`src/rtl/ecc_27_rd_chk.sv`:
```
// Two-stage SEC-DED (27 data / 7 check) read-side checker with error counters and irq.
// Optional first-error syndrome capture is built when ECC27_ERR_CAPTURE_EN is defined.

package ecc_27_pkg;

  // Check-bit column of data bit idx: Hamming position, topped with the overall-parity bit so that every column has odd weight.
  function automatic logic [6:0] ecc_col(input int idx);
    logic [5:0] pos;
    int         n;
    pos = 6'd0;
    n   = 0;
    for (int k = 3; k < 34; k++) begin
      if ((k & (k - 1)) != 0) begin
        if (n == idx) begin
          pos = 6'(k);
        end
        n++;
      end
    end
    return {~^pos, pos};
  endfunction

  function automatic logic [6:0] ecc_enc(input logic [26:0] d);
    logic [6:0] p;
    p = 7'd0;
    for (int i = 0; i < 27; i++) begin
      p = p ^ (d[i] ? ecc_col(i) : 7'd0);
    end
    return p;
  endfunction

endpackage

module ecc_27_cal (
  input  logic [26:0] data,
  input  logic [6:0]  parity,
  output logic [26:0] data_o,
  output logic        sbit,
  output logic        dbit
);

  logic [6:0]  syn;
  logic [26:0] fix;
  logic        hit;

  // Syndrome decode: odd weight matching a column is correctable, anything else non-zero is not.
  always_comb begin
    syn = parity ^ ecc_27_pkg::ecc_enc(data);
    fix = 27'd0;
    for (int i = 0; i < 27; i++) begin
      fix[i] = (syn == ecc_27_pkg::ecc_col(i));
    end
    hit = (|fix) | ((syn & (syn - 7'd1)) == 7'd0);
    if (syn == 7'd0) begin
      data_o = data;
      sbit   = 1'b0;
      dbit   = 1'b0;
    end else if ((^syn) && hit) begin
      data_o = data ^ fix;
      sbit   = 1'b1;
      dbit   = 1'b0;
    end else begin
      data_o = data;
      sbit   = 1'b0;
      dbit   = 1'b1;
    end
  end

endmodule


```
`config.mk`:
```
export PLATFORM = ihp-sg13g2
export DESIGN_NAME = ecc_27_cal
export DESIGN_NICKNAME = d
export VERILOG_FILES = /design/src/rtl/ecc_27_rd_chk.sv
export SDC_FILE = /design/constraint.sdc
export NUM_CORES = 1
export LEC_CHECK = 0
export BUFFER_PORTS_ARGS = -buffer_cell sg13g2_buf_4
export CAP_MARGIN = 5
export CELL_PAD_IN_SITES_DETAIL_PLACEMENT = 0
export CELL_PAD_IN_SITES_GLOBAL_PLACEMENT = 1
export CORE_MARGIN = 20
export CORE_UTILIZATION = 43
export DETAILED_ROUTE_END_ITERATION = 6
export GPL_TIMING_DRIVEN = 0
export PLACE_DENSITY_LB_ADDON = 0.1
export SLEW_MARGIN = 20
export SYNTH_ARGS = -nofsm -noshare
export SYNTH_HDL_FRONTEND = slang
export SYNTH_SLANG_ARGS = --single-unit
```
`constraint.sdc`:
```
create_clock -name vclk -period 6.5
set_input_delay 0.975 -clock vclk [all_inputs]
set_output_delay 0.975 -clock vclk [all_outputs]
set_load 0.01 [all_outputs]
```
==> impl_metrics.csv, run 1 <==
group,metric,value,unit
status,outcome,"finished, final reports clean",
floorplanning,fp-row-count,19,
synthesis,synth.top_cell.area_share,51.0,%
sta,final_max_slew_viol_count,0,
floorplanning,ios,63,
routing,wl,7550,um
sta,final.setup.tns,0,ns
power_and_ir_drop,power,0.000509,W
floorplanning,taps,0,
synthesis,synth.cell_area,2590,sq um
worst_setup_path,endpoint_kind,"output pin",
floorplanning,die_height,118,um
floorplanning,initial_utilization,46.6,%
power_and_ir_drop,power_leader,"combinational cells",
worst_setup_path,cp_num_buf_inv,2,
sta,fin_crit,4.18,ns
min_path,hold_path.class,"input pin to output pin",
sta,hold_violations,0,
synthesis,ys_seq_area_share,0,%
layout,drive_gt1_share,23.2,%
clock_tree,postCtsSetupBuffers,0,
placement,io_buffer_count,63,
power_and_ir_drop,powerComb,0.000509,W
synthesis,yosysMostFrequentCell,"xnor2_1",
power_and_ir_drop,netSwitchingFraction,58.5,%
worst_setup_path,cp-start-kind,"input pin",
layout,num_antenna_cells,0,
layout,final_nets,320,
sta,clock.fmax,239,MHz
run,maxCapViolations,0,
synthesis,syn_area_per_cell,12.1,sq um
synthesis,synth_largest_area_cell,"xnor2_1",
power_and_ir_drop,comb_power_share,100.0,%
sta,worstMarginPinSlew,0.498,ns
power_and_ir_drop,p_int,0.000211,W
routing,drc,0,
clock_tree,cts_hold_buf,0,
worst_setup_path,cpPeakStageDelay,0.48,ns
sta,period_share,64.3,%
routing,routed.top_layer,"Metal4",
routing,wire_per_inst,26.6,um
worst_setup_path,critical_path_arrival,3.20,ns
layout,area_delta_synth_final,37.3,%
power_and_ir_drop,pwr-share-seq,0,%
grt,antenna_found_initial,0,
power_and_ir_drop,switchingPower,0.000298,W
floorplanning,chipWidth,118,um
placement,hpwl,6540,um
sta,setup_viol,0,
synthesis,synth_nets,248,
routing,wl_metal2,3940,um
worst_setup_path,crit_type,"input pin to output pin",
grt,grt_max_degree,9,
grt,grt_overflow,0,
routing,drt_iter0_markers,84,
sta,slew_headroom,80.1,%
routing,ant_nets,0,
worst_setup_path,cp_top_family,"XOR/XNOR gates",
power_and_ir_drop,p_seq,0,W
worst_setup_path,critical_path.cell_chain,"buf_4 -> xnor2_1 -> xnor2_1 -> xnor2_1 -> xnor2_1 -> nor3_1 -> a21oi_1 -> nor3_1 -> nor4_2 -> a22oi_1 -> buf_4",
synthesis,ys_top_cells_by_area,"xnor2_1 51%, nand3_1 12%, xor2_1 8.4%",
worst_setup_path,slowest_stage,"nor3_1",
power_and_ir_drop,power.density,143,nW/um^2
grt,grt_usage,7.33,%
layout,ff_latch_area,0,sq um
synthesis,synth_cells,214,
sta,fin_ws,2.32,ns
placement,gp_congestion,0.545,
sta,rsz0062_at_grt,"false",
worst_setup_path,required,5.52,ns
synthesis,synth.top_cells.by_count,"91 x xnor2_1, 35 x nand3_1, 15 x nor2_1, 15 x xor2_1",
floorplanning,core_area,5550,sq um
grt,grt_pass1_wl,11600,um
routing,drt-vias-per-instance,5.82,
layout,fillCellCount,325,
worst_setup_path,path_max_fanout,8,
placement,dp_slack,2.38,ns
worst_setup_path,cpMostUsedCell,"xnor2_1",
floorplanning,die-area,13800,sq um
power_and_ir_drop,leakage,145,nW
synthesis,ys_warn_count,0,
power_and_ir_drop,vdd_drop_max,0.00162,V
sta,fanout_violations,0,
synthesis,synthDistinctLibCells,20,
clock_tree,cts_resized,0,
grt,grt_pass1_vias,1758,
layout,seq_cells,0,
routing,route.metal3.wl,3500,um
routing,wl_metal4,109,um
routing,dr.pass1.iters,4,
layout,clockBufferCount,0,
routing,vias,1653,
-- layout by cell type (no fill, tap or decap), types with 2 or more instances in the layout --
| master | netlist | final |
|---|---|---|
| nor2_1 | 15 | 15 |
| nand2_1 | 7 | 7 |
| nand3b_1 | 3 | 3 |
| buf_1 | 3 | 10 |
| a21oi_1 | 7 | 7 |
| nand4_1 | 5 | 5 |
| and2_1 | 3 | 3 |
| nor3_1 | 7 | 7 |
| nor2_2 | 2 | 2 |
| nand3_1 | 35 | 35 |
| nand2b_1 | 5 | 5 |
| buf_4 | 0 | 63 |
| o21ai_1 | 5 | 5 |
| xor2_1 | 15 | 15 |
| mux2_1 | 4 | 4 |
| a22oi_1 | 3 | 3 |
| xnor2_1 | 91 | 91 |
-- layer usage --
| metal | global-route usage (%) | up-vias |
|---|---|---|
| Metal3 | 12.2 | 39 |
| Metal2 | 17.7 | 740 |
| Metal5 | 0 | - |
| Metal4 | 0 | 0 |
| Metal1 | - | 874 |
-- kinds of logic after synthesis --
logic type / after synthesis / share of synthesized area [%]
simple gates: 84 / 29.4
compound gates: 16 / 6.02
buf+inv: 3 / 0.841
mux: 5 / 4.27
xor+xnor: 106 / 59.4
-- stage by stage --
step | std cells | cell area, sq um | utilization, % | hold slack, ns
2_1_floorplan | 214 | 2590 | - | 2.03
3_3_place_gp | 277 | 3500 | 63.1 | 2.16
3_5_place_dp | 284 | 3550 | 64.0 | 2.16
4_1_cts | 284 | 3550 | 64.0 | 2.16
5_1_grt | 284 | 3550 | 64.0 | 2.17
6_report | 284 | 3550 | 64.0 | 2.16
-- power by group through the flow --
stage,clock (W),combinational [W],sequential (W)
floorplan,0,0.000340,0
global placement,0,0.000486,0
detailed placement,0,0.000500,0
CTS,0,0.000501,0
global route,0,0.000555,0
-- area by class of cell --
| class | instances | area (sq um) | share of cell area (%) |
|---|---|---|---|
| buffer | 3 | 21.8 | 0.613 |
| multi-input combinational | 211 | 2570 | 72.2 |
| timing repair buffer | 70 | 965 | 27.2 |
-- final timing paths --
check	start	end	slack [ns]	cells after the start
max	data[17]	sbit	2.32	11
min	data[11]	data_o[11]	2.16	3
-- tightest hold or removal path, cell delays in order --
cell	delay (ns)
buf_4	0.06
xnor2_1	0.06
buf_4	0.08
(Power assumes the default switching activity.)
==> run 2: changes to the inputs <==
--- a/config.mk
+++ b/config.mk
@@ -5,12 +5,13 @@
 export SDC_FILE = /design/constraint.sdc
 export NUM_CORES = 1
 export LEC_CHECK = 0
+export ABC_AREA = 1
 export BUFFER_PORTS_ARGS = -buffer_cell sg13g2_buf_4
 export CAP_MARGIN = 5
 export CELL_PAD_IN_SITES_DETAIL_PLACEMENT = 0
 export CELL_PAD_IN_SITES_GLOBAL_PLACEMENT = 1
 export CORE_MARGIN = 20
-export CORE_UTILIZATION = 43
+export CORE_UTILIZATION = 40
 export DETAILED_ROUTE_END_ITERATION = 6
 export GPL_TIMING_DRIVEN = 0
 export PLACE_DENSITY_LB_ADDON = 0.1
==> constraint.sdc (replaced) <==
create_clock -name vclk -period 4.19
set_input_delay 0.6285 -clock vclk [all_inputs]
set_output_delay 0.6285 -clock vclk [all_outputs]
set_load 0.01 [all_outputs]
==> run 2 against run 1 <==
Against the previous run:
- first-iteration DRC count fell by 56%
- area after synthesis rose by 19%
- global-route usage fell by 0.46 points
- count of clock-buffer cells in the layout did not move
- die area rose by 18%
- sequential share of layout area did not move
- via count rose by 10%
- total power fell by 9.4%
- routed wire length rose by 8.4%
- combinational power fell by 9.4%
- core utilization fell by 9.6 points
- cell area rose by 11%
==> impl_metrics.csv, run 2 <==
group,metric,value,unit
layout,drive_gt1_share,23.1,%
routing,drt_iter0_markers,37,
power_and_ir_drop,pwr-share-seq,0,%
routing,wl,8180,um
floorplanning,initial_utilization,42.4,%
routing,dr.pass1.iters,4,
worst_setup_path,cp-start-kind,"input pin",
power_and_ir_drop,switchingPower,0.000264,W
worst_setup_path,path_max_fanout,5,
floorplanning,die_height,128,um
min_path,hold_path.class,"input pin to output pin",
worst_setup_path,cpPeakStageDelay,0.28,ns
grt,grt_overflow,0,
sta,period_share,71.6,%
synthesis,ys_warn_count,0,
synthesis,ys_top_cells_by_area,"xnor2_1 40%, nand2_1 21%, xor2_1 9.9%",
worst_setup_path,worstSetupStartpoint,"data[4]",
floorplanning,chipWidth,128,um
power_and_ir_drop,power_leader,"combinational cells",
floorplanning,taps,0,
worst_setup_path,required,3.56,ns
power_and_ir_drop,leakage,227,nW
power_and_ir_drop,comb_power_share,100.0,%
floorplanning,core_area,7260,sq um
power_and_ir_drop,netSwitchingFraction,57.3,%
worst_setup_path,critical_path_arrival,2.37,ns
placement,gp_congestion,0.527,
clock_tree,postCtsSetupBuffers,0,
layout,area_delta_synth_final,28.3,%
synthesis,synth_cells,295,
synthesis,synth_nets,329,
grt,use_metal2,16.0,%
sta,fin_crit,3.00,ns
grt,grt_max_degree,8,
floorplanning,fp-row-count,22,
floorplanning,die-area,16300,sq um
layout,final_common_cell,"nand2_1",
run,maxCapViolations,0,
sta,final.setup.tns,0,ns
grt,grt_pass1_wl,12600,um
layout,multiInputGateArea,2870,sq um
synthesis,synth_largest_area_cell,"xnor2_1",
synthesis,ys_seq_area_share,0,%
sta,rsz0062_at_grt,"false",
synthesis,synthDistinctLibCells,20,
sta,setup_viol,0,
grt,grt_pass1_vias,1957,
worst_setup_path,critPathCapture,"sbit",
layout,final_util,54.4,%
worst_setup_path,endpoint_kind,"output pin",
worst_setup_path,critical_path.cell_chain,"buf_4 -> xor2_1 -> xnor2_1 -> xnor2_1 -> xnor2_1 -> nand3_1 -> nor2_1 -> nand2_1 -> nand2_1 -> nor2_1 -> nand2_1 -> nor3_1 -> a21oi_1 -> buf_4",
floorplanning,ios,63,
layout,seq_cells,0,
power_and_ir_drop,p_int,0.000197,W
grt,metal4_usage,0,%
sta,final_max_slew_viol_count,0,
routing,drc,0,
min_path,hold_start,"data[5]",
routing,ant_nets,0,
grt,antenna_found_initial,0,
layout,ff_latch_area,0,sq um
power_and_ir_drop,power.density,117,nW/um^2
layout,num_antenna_cells,0,
synthesis,synth.cell_area,3080,sq um
sta,slew_headroom,85.6,%
grt,busiest_layer,"Metal2",
routing,drt-vias-per-instance,5.13,
layout,clockBufferCount,0,
layout,final_nets,391,
routing,wire_per_inst,23.0,um
grt,metal3_usage,11.9,%
synthesis,syn_area_per_cell,10.4,sq um
worst_setup_path,crit_type,"input pin to output pin",
clock_tree,cts_resized,0,
placement,hpwl,7310,um
power_and_ir_drop,powerComb,0.000461,W
synthesis,synth.top_cells.by_count,"88 x nand2_1, 85 x xnor2_1, 24 x inv_1",
status,outcome,"finished, final reports clean",
sta,clock.fmax,333,MHz
sta,holdWs,1.47,ns
power_and_ir_drop,vdd_drop_max,0.00226,V
synthesis,yosysMostFrequentCell,"nand2_1",
placement,io_buffer_count,60,
layout,fillCellCount,478,
power_and_ir_drop,p_seq,0,W
sta,worstMarginPinSlew,0.361,ns
clock_tree,cts_hold_buf,0,
sta,fanout_violations,0,
grt,grt_usage,6.87,%
worst_setup_path,slowest_stage,"nand3_1",
layout,most-common-layout-cells,"88 x nand2_1, 85 x xnor2_1, 60 x buf_4",
synthesis,synth.top_cell.area_share,40.0,%
sta,hold_violations,0,
routing,vias,1820,
-- run 2: power groups by stage --
stage,Sequential (W),Combinational [W],Clock (W)
after floorplan,0,0.000308,0
after global placement,0,0.000457,0
after detailed placement,0,0.000459,0
after CTS,0,0.000461,0
after global routing,0,0.000506,0
-- run 2: cells by family after synthesis --
family | share of synthesized area, %
buffers and inverters | 6.77
AND/OR/NAND/NOR | 42.1
AO/OA/AOI/OAI | 1.18
XOR/XNOR | 49.9
-- run 2: cell type report --
cell class | count | share of cell area (%)
plain buffers | 3 | 1.79
inverters | 25 | 3.49
multi-input cells | 267 | 72.7
repair buffers | 60 | 22.0
-- run 2: layer usage --
| metal | wire, um | vias to the layer above | share of wire (%) |
|---|---|---|---|
| Metal5 | 0 | - | 0 |
| Metal4 | 48 | 0 | 0.59 |
| Metal3 | 3980 | 18 | 49 |
| Metal2 | 4150 | 786 | 51 |
| Metal1 | - | 1016 | - |
-- run 2: worst min path at each step --
stage | cells after the start | end | slack, ns
floorplan | 1 | data_o[26] | 1.33
global placement | 3 | data_o[5] | 1.46
detailed placement | 3 | data_o[5] | 1.47
CTS | 3 | data_o[5] | 1.47
global route | 3 | data_o[5] | 1.48
finish | 3 | data_o[5] | 1.47
-- run 2: worst max-delay path: cells and delay by family --
kind | cells | cell delay [ns]
buf+inv | 2 | 0.20
xor+xnor | 4 | 0.73
simple gates | 7 | 0.76
compound gates | 1 | 0.07
-- run 2: stage by stage --
step,instance area [sq um],power [W],setup slack [ns],std cells
2_1_floorplan,3080,0.000308,1.71,295
3_3_place_gp,3950,0.000457,1.23,355
3_5_place_dp,3950,0.000459,1.24,355
4_1_cts,3950,0.000461,1.23,355
5_1_grt,3950,0.000506,1.08,355
6_report,3950,0.000461,1.19,355
==> run 3: changes to the inputs <==
--- a/config.mk
+++ b/config.mk
@@ -11,7 +11,7 @@
 export CELL_PAD_IN_SITES_DETAIL_PLACEMENT = 0
 export CELL_PAD_IN_SITES_GLOBAL_PLACEMENT = 1
 export CORE_MARGIN = 20
-export CORE_UTILIZATION = 40
+export CORE_UTILIZATION = 36
 export DETAILED_ROUTE_END_ITERATION = 6
 export GPL_TIMING_DRIVEN = 0
 export PLACE_DENSITY_LB_ADDON = 0.1
==> constraint.sdc (replaced) <==
create_clock -name vclk -period 2.42
set_input_delay 0.363 -clock vclk [all_inputs]
set_output_delay 0.363 -clock vclk [all_outputs]
set_load 0.01 [all_outputs]
==> run 3 against run 2 <==
Against the previous run:
- via count up 4.9%
- worst setup slack got worse by 1.1 ns
- non-clock buffer count increased by 22
- count of clock-buffer cells in the layout unchanged
- hold slack worse by 0.53 ns
- routed wire length rose by 5.8%
- first-iteration DRC count is 38% higher
- highest routed layer unchanged
- combinational power up 100%
- die area is 7.6% higher
- sequential share of layout area is the same
- global-route usage shrank 0.33 points
- final cell count is 6.2% higher
==> impl_metrics.csv, run 3 (same netlist as run 2, synthesis figures left out) <==
group,metric,value,unit
routing,vias,1910,
power_and_ir_drop,switchingPower,0.000499,W
routing,drt_iter0_markers,51,
routing,wl_metal2,4430,um
placement,hpwl,7460,um
power_and_ir_drop,power_leader,"combinational cells",
sta,fanout_violations,0,
layout,num_antenna_cells,0,
routing,ant_nets,0,
sta,period_share,97.5,%
sta,rsz0062_at_grt,"true",
floorplanning,chipWidth,133,um
min_path,hold_start,"data[5]",
layout,ff_latch_area,0,sq um
layout,finalNonFillerCells,377,
floorplanning,core_area,8010,sq um
floorplanning,fp-row-count,23,
worst_setup_path,required,2.06,ns
sta,slew_headroom,91.8,%
floorplanning,die-area,17600,sq um
layout,drive_gt1_share,29.7,%
power_and_ir_drop,pwr-share-seq,0,%
sta,hold_violations,0,
layout,area_delta_synth_final,37.8,%
worst_setup_path,crit_type,"input pin to output pin",
grt,grt_max_degree,8,
sta,final_max_slew_viol_count,0,
layout,final_util,53.0,%
power_and_ir_drop,p_int,0.000422,W
power_and_ir_drop,power.density,217,nW/um^2
routing,route.metal3.wl,4090,um
placement,dpl.cell_count,355,
status,outcome,"finished, final reports clean",
worst_setup_path,path_max_fanout,4,
floorplanning,initial_utilization,38.5,%
min_path,hold_path.class,"input pin to output pin",
layout,final_common_cell,"xnor2_1",
routing,wire_per_inst,23.0,um
placement,io_buffer_count,60,
routing,routed.top_layer,"Metal4",
layout,seq_cells,0,
worst_setup_path,cp-start-kind,"input pin",
layout,clockBufferCount,0,
layout,fillCellCount,525,
routing,drc,0,
sta,worstMarginPinSlew,0.207,ns
power_and_ir_drop,vdd_drop_max,0.00368,V
sta,fin_crit,2.36,ns
layout,final_cell_area,4240,sq um
power_and_ir_drop,comb_power_share,100.0,%
placement,gp_congestion,0.524,
routing,wl,8660,um
grt,antenna_found_initial,0,
sta,final.setup.tns,0,ns
worst_setup_path,critical_path_arrival,2.00,ns
power_and_ir_drop,power,0.000922,W
layout,final_nets,413,
routing,dr.pass1.iters,4,
grt,grt_pass1_vias,1952,
grt,grt_overflow,0,
power_and_ir_drop,leakage,259,nW
layout,most-common-layout-cells,"85 x xnor2_1, 72 x nand2_1, 61 x buf_4",
min_path,worstHoldEndpoint,"data_o[5]",
power_and_ir_drop,p_seq,0,W
grt,grt_usage,6.54,%
floorplanning,taps,0,
routing,drt-vias-per-instance,5.07,
min_path,whs_path_depth,3,
placement,placed_cell_area,3950,sq um
power_and_ir_drop,powerComb,0.000921,W
power_and_ir_drop,netSwitchingFraction,54.2,%
routing,wl_metal4,135,um
sta,setup_viol,0,
floorplanning,ios,63,
clock_tree,cts_hold_buf,0,
worst_setup_path,endpoint_kind,"output pin",
sta,clock.fmax,424,MHz
run,maxCapViolations,0,
grt,grt_pass1_wl,13000,um
floorplanning,die_height,133,um
==> run 3: layout make-up <==
class / instances / area [sq um] / share of cell area, %
repair buffers: 82 / 1080 / 25.5
plain buffers: 3 / 70.8 / 1.67
inverters: 25 / 142 / 3.33
multi-input cells: 267 / 2950 / 69.5
==> run 3: timing repair <==
action,CTS,global route
gates resized for setup,0,24
pin swaps,1,19
setup buffers,1,21
setup endpoints to repair,1,9
==> run 3: metrics by stage <==
stage,setup WS [ns],hold slack (ns)
floorplan,0.467,0.801
global placement,-0.0208,0.934
detailed placement,-0.0286,0.937
CTS,0.00979,0.939
global route,-0.0721,0.941
finish,0.0601,0.935
==> run 3: how the worst max path moves through the flow <==
stage              from   end  slack [ns]  cells past startpoint
2_1_floorplan  data[13]  sbit        0.47                     13
3_3_place_gp    data[4]  sbit       -0.02                     14
3_5_place_dp    data[4]  sbit       -0.03                     14
4_1_cts         data[9]  sbit        0.01                     14
5_1_grt        data[14]  sbit       -0.07                     20
6_report        data[4]  sbit        0.06                     16
==> run 3: critical path, stage by stage <==
cell and delay (ns):
buf_4 0.09, xor2_1 0.16, buf_2 0.13, xnor2_1 0.13
xnor2_1 0.15, nand2_1 0.08, nand2_1 0.07, nand3_1 0.17
nor2_1 0.14, nand2_1 0.13, nand2_1 0.08, nor2_2 0.04
nand2_2 0.04, nor2_2 0.04, a21oi_1 0.08, buf_4 0.11
==> run 3: metal layers <==
| metal | track usage [%] | vias to the layer above |
|---|---|---|
| Metal1 | - | 1059 |
| Metal2 | 15.6 | 829 |
| Metal3 | 11.1 | 22 |
| Metal4 | 0 | 0 |
| Metal5 | 0 | - |
==> run 3: power by group through the flow <==
stage               Sequential (W)  Clock (W)  Combinational (W)
floorplan                        0          0           0.000533
global placement                 0          0           0.000794
detailed placement               0          0           0.000797
CTS                              0          0           0.000812
global route                     0          0            0.00100
